<file path="config.mk">
export PLATFORM = asap7
export DESIGN_NAME = dsm2_mod
export DESIGN_NICKNAME = d
export VERILOG_FILES = /design/src/rtl/dsm_pkg.sv /design/src/rtl/dsm2_mod_rst_sync.sv /design/src/rtl/dsm2_mod.sv
export SDC_FILE = /design/constraint.sdc
export NUM_CORES = 1
export LEC_CHECK = 0
export ABC_CLOCK_PERIOD_IN_PS = 840
export BUFFER_PORTS_ARGS = -buffer_cell BUFx4_ASAP7_75t_R
export CORE_ASPECT_RATIO = 1.5
export CORE_UTILIZATION = 40
export CORNER = BC
export CTS_CLUSTER_DIAMETER = 40
export DETAILED_ROUTE_END_ITERATION = 16
export GPL_TIMING_DRIVEN = 0
export PLACE_DENSITY = 0.64
export SLEW_MARGIN = 15
export SYNTH_ARGS = -nofsm -noshare
export SYNTH_HDL_FRONTEND = slang
export SYNTH_SLANG_ARGS = --single-unit
</file>
<file path="constraint.sdc">
# times in ps, capacitances in fF
create_clock -name clk -period 840 [get_ports clk]
set_input_delay 168 -clock clk [delete_from_list [all_inputs] [get_ports clk]]
set_output_delay 168 -clock clk [all_outputs]
set_load 0.5 [all_outputs]
</file>
<file path="src/rtl/dsm_pkg.sv">
// Shared constants, FSM state type and saturating clamp for the second-order
// delta-sigma modulator.
package dsm_pkg;
    localparam int DW      = 12;
    localparam int IW      = 16;
    localparam int MW      = 10;
    localparam int FS      = 1 << (DW - 1);
    localparam int INT_MAX = (1 << (IW - 1)) - 1;
    // int2 + int1_next + FS can reach 2*INT_MAX + FS, which needs two guard bits.
    localparam int SW      = IW + 2;

    typedef enum logic [1:0] {IDLE, RUN, FIN} state_t;

    typedef struct packed {
        logic                 clip;
        logic signed [IW-1:0] val;
    } sat_t;

    // Symmetric clamp to +/-INT_MAX; clip reports that the clamp engaged.
    function automatic sat_t sat(input logic signed [SW-1:0] v);
        sat_t                 r;
        logic signed [SW-1:0] hi;
        logic signed [SW-1:0] lo;
        hi = SW'(INT_MAX);
        lo = -hi;
        r.clip = 1'b0;
        r.val  = v[IW-1:0];
        if (v > hi) begin
            r.clip = 1'b1;
            r.val  = hi[IW-1:0];
        end else if (v < lo) begin
            r.clip = 1'b1;
            r.val  = lo[IW-1:0];
        end
        return r;
    endfunction
endpackage

</file>
<file path="src/rtl/dsm2_mod_rst_sync.sv">
// Two-flop reset synchronizer: asserts asynchronously, releases on the second
// clk edge after rstb_raw rises.
module rst_sync (
    input  logic clk,
    input  logic rstb_raw,
    output logic rstb
);
    logic meta;

    always_ff @(posedge clk or negedge rstb_raw) begin
        if (!rstb_raw) begin
            meta <= 1'b0;
            rstb <= 1'b0;
        end else begin
            meta <= 1'b1;
            rstb <= meta;
        end
    end
endmodule

</file>
<file path="src/rtl/dsm2_mod.sv">
// Second-order delta-sigma modulator: turns one held sample into 2*M+1
// bitstream bits per start, with saturating integrators and a sticky ovf.
module dsm2_mod
    import dsm_pkg::*;
(
    input  logic          clk,
    input  logic          rstb_raw,
    input  logic          start,
    input  logic [MW-1:0] M_in,
    input  logic [DW-1:0] x_in,
    output logic          bit_out,
    output logic          bit_valid,
    output logic          busy,
    output logic          done,
    output logic          ovf
);
    logic rstb;

    rst_sync u_rst_sync (
        .clk      (clk),
        .rstb_raw (rstb_raw),
        .rstb     (rstb)
    );

    state_t               state;
    logic signed [DW-1:0] x_r;
    logic        [MW-1:0] m_r;
    logic        [MW:0]   cnt;
    logic signed [IW-1:0] int1;
    logic signed [IW-1:0] int2;

    logic                 q;
    logic signed [SW-1:0] fb;
    logic signed [SW-1:0] sum1;
    logic signed [SW-1:0] sum2;
    sat_t                 s1;
    sat_t                 s2;

    // int2 integrates the already-updated int1, so both stages settle in one cycle.
    always_comb begin
        q    = ~int2[IW-1];
        fb   = q ? SW'(FS) : -SW'(FS);
        sum1 = SW'(int1) + SW'(x_r) - fb;
        s1   = sat(sum1);
        sum2 = SW'(int2) + SW'($signed(s1.val)) - fb;
        s2   = sat(sum2);
    end

    always_ff @(posedge clk or negedge rstb) begin
        if (!rstb) begin
            state     <= IDLE;
            x_r       <= '0;
            m_r       <= '0;
            cnt       <= '0;
            int1      <= '0;
            int2      <= '0;
            bit_out   <= 1'b0;
            bit_valid <= 1'b0;
            busy      <= 1'b0;
            done      <= 1'b0;
            ovf       <= 1'b0;
        end else begin
            case (state)
                IDLE: if (start) begin
                    x_r  <= x_in;
                    m_r  <= M_in;
                    cnt  <= '0;
                    int1 <= '0;
                    int2 <= '0;
                    ovf  <= 1'b0;
                    done <= 1'b0;
                    if (M_in == '0) begin
                        state <= FIN;
                    end else begin
                        state <= RUN;
                        busy  <= 1'b1;
                    end
                end
                RUN: begin
                    int1      <= s1.val;
                    int2      <= s2.val;
                    ovf       <= ovf | s1.clip | s2.clip;
                    bit_out   <= q;
                    bit_valid <= 1'b1;
                    cnt       <= cnt + 1'b1;
                    if (cnt == {m_r, 1'b0})
                        state <= FIN;
                end
                FIN: begin
                    bit_valid <= 1'b0;
                    bit_out   <= 1'b0;
                    busy      <= 1'b0;
                    done      <= 1'b1;
                    state     <= IDLE;
                end
                default: state <= IDLE;
            endcase
        end
    end
endmodule

</file>
==> run_results.csv, run 1 <==
group,metric,value,unit
sta,period_share,97.58,%
critical_path,worst_setup_path_start_kind,"flip-flop",
sta,whs,31.55,ps
global_route,groute.usage.overall,8.396,%
sta,tns,0,ps
die,die-area,340.6,um2
synthesis,synth_top_cell_by_area,"DFFASRHQNx1",
clocking,cts_buffers,9,
drt,first_pass_iters,4,
place,port_buffers,29,
die,die_w,15.41,um
global_route,grt_pass1_wl,3634,um
critical_path,cp_cell_sequence,"INVx1 -> FAx1 -> OA211x2 -> AO21x1 -> OR3x2 -> NOR2x1 -> AOI221x1 -> NAND2x1 -> AO21x2 -> BUFx4f -> AND2x2 -> AO21x1 -> FAx1 -> AO21x1 -> AO21x1 -> AO222x2 -> AO32x1 -> XOR2x2 -> OR4x1 -> OA211x2 -> OR2x6 -> BUFx12f -> AO32x2",
global_route,grt_pass1_vias,7006,
finish,areaGrowthSynthToFinish,11.70,%
drt,vias,7841,
sta,fin_crit,819.6,ps
clocking,cts_buffer_depth,2,
critical_path,max_stage_delay,102,ps
drt,final_antenna_net_count,0,
sta,rsz0062_at_grt,"false",
die,io_pins,30,
global_route,grt_max_degree,30,
critical_path,crit_fanout,10,
finish,layout_common_cells,"76 x AO21x1, 75 x TIEHIx1, 74 x DFFASRHQNx1, 51 x XNOR2x2, 47 x NAND2x1",
clocking,clock-sinks,74,
drt,viasPerCell,7.411,
synthesis,syn_area_per_cell,0.1365,um2
clocking,h-tree-depth,3,
synthesis,ys_seq_area_share,26.02,%
critical_path,timing_worst_setup_path_type,"reg -> reg",
sta,worst_slew_pin_slew,114.4,ps
finish,nets,938,
sta,worst_slack,20.37,ps
synthesis,synth_top_area_share,26.02,%
finish,antenna_cells,0,
drt,wl_per_cell,2.209,um
synthesis,synth.distinct_cells,55,
global_route,overflow,0,
sta,relSlewSlack,64.24,%
clocking,cts-root-buf,"BUFx4",
synthesis,ys_ff_latch,74,
critical_path,worst_path_most_repeated_cell,"AO21x1",
place,place_hpwl,1911,um
clocking,cts_setup_buffers,0,
synthesis,async_reset_ff_share,100.0,%
die,std_cell_rows,74,
place,dp_slack,31.92,ps
clocking,cts_resized,0,
die,initial_core_util,40.46,%
clocking,clkLatencyLatePin,50,ps
synthesis,ys.flop_type,"DFFASRHQNx1",
die,die_h,22.11,um
sta,final_hold_viol_count,0,
sta,setup_viol,0,
synthesis,syn_inst,790,
flow_run,drv_cap,0,
clocking,cts.reportedPaths.clkPinSlew,19,ps
clocking,cts_tree,"built",
synthesis,yosys_warnings,1,
critical_path,slowest_stage,"FAx1",
critical_path,end_kind,"flip-flop",
die,core,266.5,um2
sta,slew_violations,0,
min_path,hold_path_class,"reg -> reg",
finish,drive_gt1_share,37.03,%
drt,drtIter0Drc,188,
sta,fin_skew,3.735,ps
drt,drc,0,
synthesis,synth_area,107.8,um2
outcome,outcome,"complete, no violations",
place,routabilityCongestion,0.5943,
synthesis,synth_area_leaders,"DFFASRHQNx1 26%, XNOR2x2 7.6%, AO21x1 6.2%",
finish,final_common_cell,"AO21x1",
clocking,cts_hold_buf,0,
critical_path,crit_arrival,866,ps
drt,drt_wl_total,2337,um
sta,timing.fmax,1220,MHz
finish,fin_util,45.19,%
critical_path,cp.required,886,ps
[layer usage]
metal  track usage [%]  wire length [um]
M6                   0                 0
M2               16.64               829
M4               1.662               128
M5               2.088                49
M7                   0                 0
M3               19.87              1330
[Yosys cell counts (8+ instances only)]
master	n
AND3x1	24
XNOR2x2	51
NOR2x1	45
AO221x1	14
OAI22x1	10
AND4x1	18
OAI21x1	20
OR2x2	18
BUFx2	23
AO32x1	17
OA31x2	8
OR3x1	35
OA211x2	13
OA21x2	26
MAJx2	12
AO21x2	8
BUFx3	9
AOI21x1	12
NAND2x1	47
DFFASRHQNx1	74
OR4x1	13
XNOR2x1	9
INVx1	40
XOR2x2	32
AO21x1	76
BUFx6f	13
AND2x2	38
NAND3x1	10
[worst max-delay path, delay by kind of cell (launching register included)]
kind / cells / cell delay, ps
simple gates: 6 / 158
flops: 1 / 60
buf+inv: 3 / 87
xor+xnor: 1 / 21
compound gates: 11 / 287
fa+ha+maj: 2 / 191
[final cells by class]
cell class | instances | area [um2]
sequential | 74 | 28.05
clock inverter | 6 | 0.5249
clock buffer | 9 | 0.9185
fill | 1360 | 146.1
tap | 148 | 4.316
multi-input combinational | 624 | 72.77
inverter | 40 | 1.764
timing repair buffer | 31 | 3.601
buffer | 51 | 5.205
tie | 75 | 3.281
[sequential cells by signal, summed over array words and instances (netlist names), 2 cells and up]
signal and cells:
x_r 12, int1 16, cnt 11, int2 16, state 2, m_r 10
[final timing paths]
kind | start | to | slack [ps] | cells past startpoint
worst max-delay path | int2[15] | int2[1] | 20 | 23
worst min-delay path | u_rst_sync.meta | u_rst_sync.rstb | 32 | 1
worst max register to register | int2[15] | int2[1] | 20 | 23
worst min register to register | u_rst_sync.meta | u_rst_sync.rstb | 32 | 1
max in group asynchronous | u_rst_sync.rstb | x_r[1] | 708 | 3
min in group asynchronous | u_rst_sync.rstb | int1[13] | 44 | 1
[logic make-up (layout without fill, tap and decap cells)]
kind of cell / count (synthesis) / after routing / share of synthesized area [%]
AND/OR/NAND/NOR: 273 / 273 / 24.23
AO/OA/AOI/OAI: 240 / 240 / 26.67
XOR/XNOR: 92 / 92 / 13.81
buffers and inverters: 91 / 137 / 6.450
flip-flops: 74 / 74 / 26.02
adder cells (fa/ha/maj): 19 / 19 / 2.786
other: 1 / 75 / 0.04057
[per-stage QoR]
step / instance area [um2] / std cells
final: 120.4 / 1058
after global routing: 120.4 / 1058
after CTS: 120.4 / 1058
after detailed placement: 119.0 / 1043
after global placement: 118.3 / 1041
after floorplan: 111.1 / 864
Power of run 1 is left out: the tool's default activity adds up to more than one toggle a clock period on the data nets, which glitch-free logic cannot reach.
==> run 2, diff against run 1 <==
--- a/config.mk
+++ b/config.mk
@@ -6,14 +6,13 @@
 export NUM_CORES = 1
 export LEC_CHECK = 0
 export ABC_CLOCK_PERIOD_IN_PS = 840
-export BUFFER_PORTS_ARGS = -buffer_cell BUFx4_ASAP7_75t_R
 export CORE_ASPECT_RATIO = 1.5
-export CORE_UTILIZATION = 40
+export CORE_UTILIZATION = 26
 export CORNER = BC
 export CTS_CLUSTER_DIAMETER = 40
 export DETAILED_ROUTE_END_ITERATION = 16
-export GPL_TIMING_DRIVEN = 0
-export PLACE_DENSITY = 0.64
+export DONT_BUFFER_PORTS = 1
+export PLACE_DENSITY = 0.48
 export SLEW_MARGIN = 15
 export SYNTH_ARGS = -nofsm -noshare
 export SYNTH_HDL_FRONTEND = slang
==> run 2 against run 1 <==
Compared with the run above: non-clock buffer count is 76 lower; global-route usage shrank 2.3 points; design area shrank 4.9%; via count shrank 4.1%; first-iteration DRC count increased by 13%; clock skew fell by 0.56 ps; maximum frequency increased by 4.1%; die area increased by 47%; setup slack improved by 32 ps; critical path type unchanged; largest cell class unchanged; highest routed layer unchanged.
==> run_results.csv, run 2 (synthesis gave the netlist of run 1 again) <==
group,metric,value,unit
outcome,outcome,"complete, no violations",
sta,tns,0,ps
finish,largest_registers,"int1 x16, int2 x16, x_r x12",
sta,slew_violations,0,
global_route,grt_pass1_wl,3784,um
drt,drc,0,
drt,vias,7520,
clocking,cts_resized,0,
clocking,clkLatencyLatePin,45,ps
critical_path,slowest_stage,"FAx1",
die,die_h,26.94,um
clocking,cts-root-buf,"BUFx8",
clocking,cts_setup_buffers,0,
sta,period_share,93.73,%
sta,setup_viol,0,
critical_path,crit_family,"compound AO/OA/AOI/OAI gates",
die,core,411.8,um2
critical_path,path_buf_inv,2,
critical_path,timing_worst_setup_path_type,"reg -> reg",
die,std_cell_rows,92,
place,port_buffers,0,
global_route,grt_pass1_vias,6809,
drt,viasPerCell,7.380,
finish,layout_common_cells,"76 x AO21x1, 75 x TIEHIx1, 74 x DFFASRHQNx1, 51 x XNOR2x2, 47 x NAND2x1",
critical_path,ff2ff_setup_slack,53,ps
die,io_pins,30,
sta,relSlewSlack,40.25,%
critical_path,crit_arrival,826,ps
finish,num-fill-cells,1869,
sta,final_hold_viol_count,0,
die,die_w,18.63,um
clocking,cts_buffers,9,
min_path,hold_depth,1,
min_path,hold_path_class,"reg -> reg",
finish,drive_gt1_share,31.38,%
finish,final_common_cell,"AO21x1",
critical_path,end_kind,"flip-flop",
die,die-area,501.8,um2
finish,nets,862,
critical_path,cp.required,879,ps
sta,worst_slew_pin_slew,191.2,ps
drt,final_antenna_net_count,0,
drt,wl_m2,883,um
global_route,grt_max_degree,56,
clocking,cts.reportedPaths.clkPinSlew,14,ps
critical_path,max_stage_delay,114,ps
drt,drtIter0Drc,212,
clocking,cts_tree,"built",
drt,drt_wl_total,2494,um
clocking,h-tree-depth,3,
critical_path,crit_fanout,14,
clocking,cts_buffer_depth,2,
critical_path,timing.critical_path.depth,22,
global_route,groute.usage.overall,6.064,%
die,initial_core_util,26.18,%
drt,wl_m4,120,um
critical_path,worst_path_most_repeated_cell,"AO21x1",
critical_path,worst_setup_path_start_kind,"flip-flop",
finish,antenna_cells,0,
place,place_hpwl,1949,um
clocking,cts_hold_buf,0,
critical_path,r2r_cells,22,
sta,timing.fmax,1270,MHz
global_route,overflow,0,
finish,areaGrowthSynthToFinish,6.180,%
sta,fin_crit,787.3,ps
sta,fin_skew,3.174,ps
sta,rsz0062_at_grt,"false",
flow_run,drv_cap,0,
drt,first_pass_iters,4,
drt,wl_m3,1428,um
drt,wl_per_cell,2.447,um
place,routabilityCongestion,0.5837,
critical_path,cp_cell_sequence,"INVx1 -> FAx1 -> INVx1 -> AND3x1 -> OR3x1 -> AND4x1 -> AO221x1 -> XOR2x2 -> AND4x2 -> AO21x2 -> AND2x2 -> AO21x1 -> FAx1 -> AO21x1 -> AO21x1 -> AO222x2 -> AO32x1 -> XOR2x2 -> OR4x1 -> OA211x2 -> OR2x6 -> AO32x2",
clocking,clock-sinks,74,
## run 2: routing by layer
layer	vias up	GRT usage, %	share of wire, %
M6	0	0	0
M1	2830	-	-
M7	-	0	0
M4	40	1.451	4.8
M3	287	14.21	57
M2	4363	11.84	35
M5	0	1.597	2.5
## run 2: cell type report
cell class,count,area [um2],share of cell area (%)
inverter,40,1.764,1.541
clock buffer,9,1.575,1.375
sequential,74,28.05,24.50
tie,75,3.281,2.866
clock inverter,7,1.152,1.006
tap,184,5.365,4.687
timing repair buffer,6,0.5249,0.4585
multi-input combinational,624,72.77,63.56
## run 2: path summary, 6_finish.rpt
path,from,end
worst min-delay path,u_rst_sync.meta,u_rst_sync.rstb
worst max register to register,int2[15],int2[3]
worst max-delay path,int2[15],int2[3]
max in group asynchronous,u_rst_sync.rstb,cnt[5]
min in group asynchronous,u_rst_sync.rstb,x_r[9]
worst min register to register,u_rst_sync.meta,u_rst_sync.rstb
## run 2: metrics by stage
| stage | hold WS, ps | instances | setup WS, ps | area, um2 | util (%) |
|---|---|---|---|---|---|
| after floorplan | 30.83 | 864 | 118.6 | 111.1 | - |
| after global placement | 31.81 | 1003 | 66.90 | 111.8 | 27.14 |
| after detailed placement | 31.30 | 1003 | 60.73 | 111.8 | 27.14 |
| after CTS | 32.73 | 1019 | 57.72 | 114.5 | 27.80 |
| after global routing | 33.06 | 1019 | 29.98 | 114.5 | 27.80 |
| final | 32.87 | 1019 | 52.67 | 114.5 | 27.80 |
Power of run 2 is left out for the same reason.
==> run 3, diff against run 2 <==
--- a/config.mk
+++ b/config.mk
@@ -13,6 +13,7 @@
 export DETAILED_ROUTE_END_ITERATION = 16
 export DONT_BUFFER_PORTS = 1
 export PLACE_DENSITY = 0.48
+export RECOVER_POWER = 100
 export SLEW_MARGIN = 15
 export SYNTH_ARGS = -nofsm -noshare
 export SYNTH_HDL_FRONTEND = slang
==> run 3 against run 2 <==
Compared with the run above: wire length about the same; utilization is essentially flat; flip-flop and latch count stayed put; sequential share of layout area hardly changed; cell count unchanged; largest cell class unchanged; highest routed layer unchanged.
==> run_results.csv, run 3 (synthesis gave the netlist of run 1 again) <==
group,metric,value,unit
critical_path,end_kind,"flip-flop",
die,std_cell_rows,92,
critical_path,crit_family,"compound AO/OA/AOI/OAI gates",
global_route,grt_max_degree,56,
drt,wl_per_cell,2.446,um
clocking,h-tree-depth,3,
drt,first_pass_iters,4,
sta,period_share,95.20,%
sta,timing.fmax,1250,MHz
critical_path,path_buf_inv,2,
place,place_hpwl,1949,um
drt,drtIter0Drc,191,
sta,slew_violations,0,
sta,rsz0062_at_grt,"false",
global_route,overflow,0,
clocking,cts.reportedPaths.clkPinSlew,14,ps
sta,whs,32.86,ps
critical_path,max_stage_delay,113,ps
global_route,grt_pass1_wl,3784,um
clocking,cts_buffer_depth,2,
clocking,cts_resized,0,
critical_path,timing_worst_setup_path_type,"reg -> reg",
flow_run,drv_cap,0,
die,die_h,26.94,um
place,routabilityCongestion,0.5837,
clocking,cts_tree,"built",
critical_path,crit_fanout,14,
clocking,clkLatencyLatePin,44,ps
critical_path,ff2ff_setup_slack,40,ps
critical_path,crit_arrival,838,ps
global_route,grt_pass1_vias,6809,
sta,relSlewSlack,32.67,%
finish,fin_area,114.4,um2
finish,areaGrowthSynthToFinish,6.072,%
critical_path,slowest_stage,"FAx1",
drt,final_antenna_net_count,0,
finish,drive_gt1_share,31.02,%
clocking,cts_hold_buf,0,
die,initial_core_util,26.18,%
critical_path,worst_setup_path_start_kind,"flip-flop",
finish,antenna_cells,0,
sta,tns,0,ps
die,io_pins,30,
clocking,clock-sinks,74,
sta,worst_slew_pin_slew,215.5,ps
critical_path,cp.required,878,ps
die,die-area,501.8,um2
sta,fin_skew,2.965,ps
outcome,outcome,"complete, no violations",
die,core,411.8,um2
place,place_area,111.8,um2
die,die_w,18.63,um
clocking,cts-root-buf,"BUFx8",
finish,final_common_cell,"AO21x1",
sta,fin_crit,799.7,ps
drt,drt_wl_total,2492,um
finish,layout_common_cells,"77 x AO21x1, 75 x TIEHIx1, 74 x DFFASRHQNx1, 51 x XNOR2x2, 47 x NAND2x1",
finish,largest_registers,"int1 x16, int2 x16, x_r x12",
clocking,cts_buffers,9,
sta,final_hold_viol_count,0,
critical_path,cp_cell_sequence,"INVx1 -> FAx1 -> INVx1 -> AND3x1 -> OR3x1 -> AND4x1 -> AO221x1 -> XOR2x2 -> AND4x2 -> AO21x1 -> AND2x2 -> AO21x1 -> FAx1 -> AO21x1 -> AO21x1 -> AO222x2 -> AO32x1 -> XOR2x2 -> OR4x1 -> OA211x2 -> OR2x6 -> AO32x2",
min_path,hold_path_class,"reg -> reg",
drt,vias,7539,
global_route,groute.usage.overall,6.064,%
drt,drc,0,
drt,viasPerCell,7.398,
finish,nets,862,
critical_path,worst_path_most_repeated_cell,"AO21x1",
sta,setup_viol,0,
place,port_buffers,0,
clocking,cts_setup_buffers,0,
-- run 3: changes by cell type in the layout (fill, tap and decap cells not counted) --
| cell | delta |
|---|---|
| AO21x1 | +1 |
| OR3x2 | -1 |
| BUFx3 | -5 |
| AO21x2 | -1 |
| INVx2 | -1 |
| OR3x1 | +1 |
| INVx1 | +1 |
| BUFx2 | +5 |
-- run 3: area by class of cell --
type	count	area, um2
Fill cell	1872	297.4
Multi-Input combinational cell	624	72.74
Sequential cell	74	28.05
Tap cell	184	5.365
Tie cell	75	3.281
Inverter	40	1.750
Clock buffer	9	1.575
Clock inverter	7	1.152
Timing Repair Buffer	6	0.4520
-- run 3: metal layers --
| layer | GRT usage, % | vias up | wire, um |
|---|---|---|---|
| M1 | - | 2830 | - |
| M2 | 11.84 | 4411 | 883 |
| M3 | 14.21 | 256 | 1428 |
| M4 | 1.451 | 42 | 116 |
| M5 | 1.597 | 0 | 63 |
| M6 | 0 | 0 | 0 |
| M7 | 0 | - | 0 |
-- run 3: worst paths after layout --
check | from | end | cells past startpoint
min | u_rst_sync.meta | u_rst_sync.rstb | 1
min reg2reg | u_rst_sync.meta | u_rst_sync.rstb | 1
min in group asynchronous | u_rst_sync.rstb | x_r[9] | 1
max in group asynchronous | u_rst_sync.rstb | cnt[5] | 2
max | int2[15] | int2[3] | 22
max reg2reg | int2[15] | int2[3] | 22
-- run 3: through the flow --
stage	util, %	worst slack, ps	std cells
3_5_place_dp	27.14	60.73	1003
2_1_floorplan	-	118.6	864
6_report	27.77	40.28	1019
5_1_grt	27.77	17.27	1019
4_1_cts	27.80	57.72	1019
3_3_place_gp	27.14	66.90	1003
Power of run 3 is left out for the same reason.
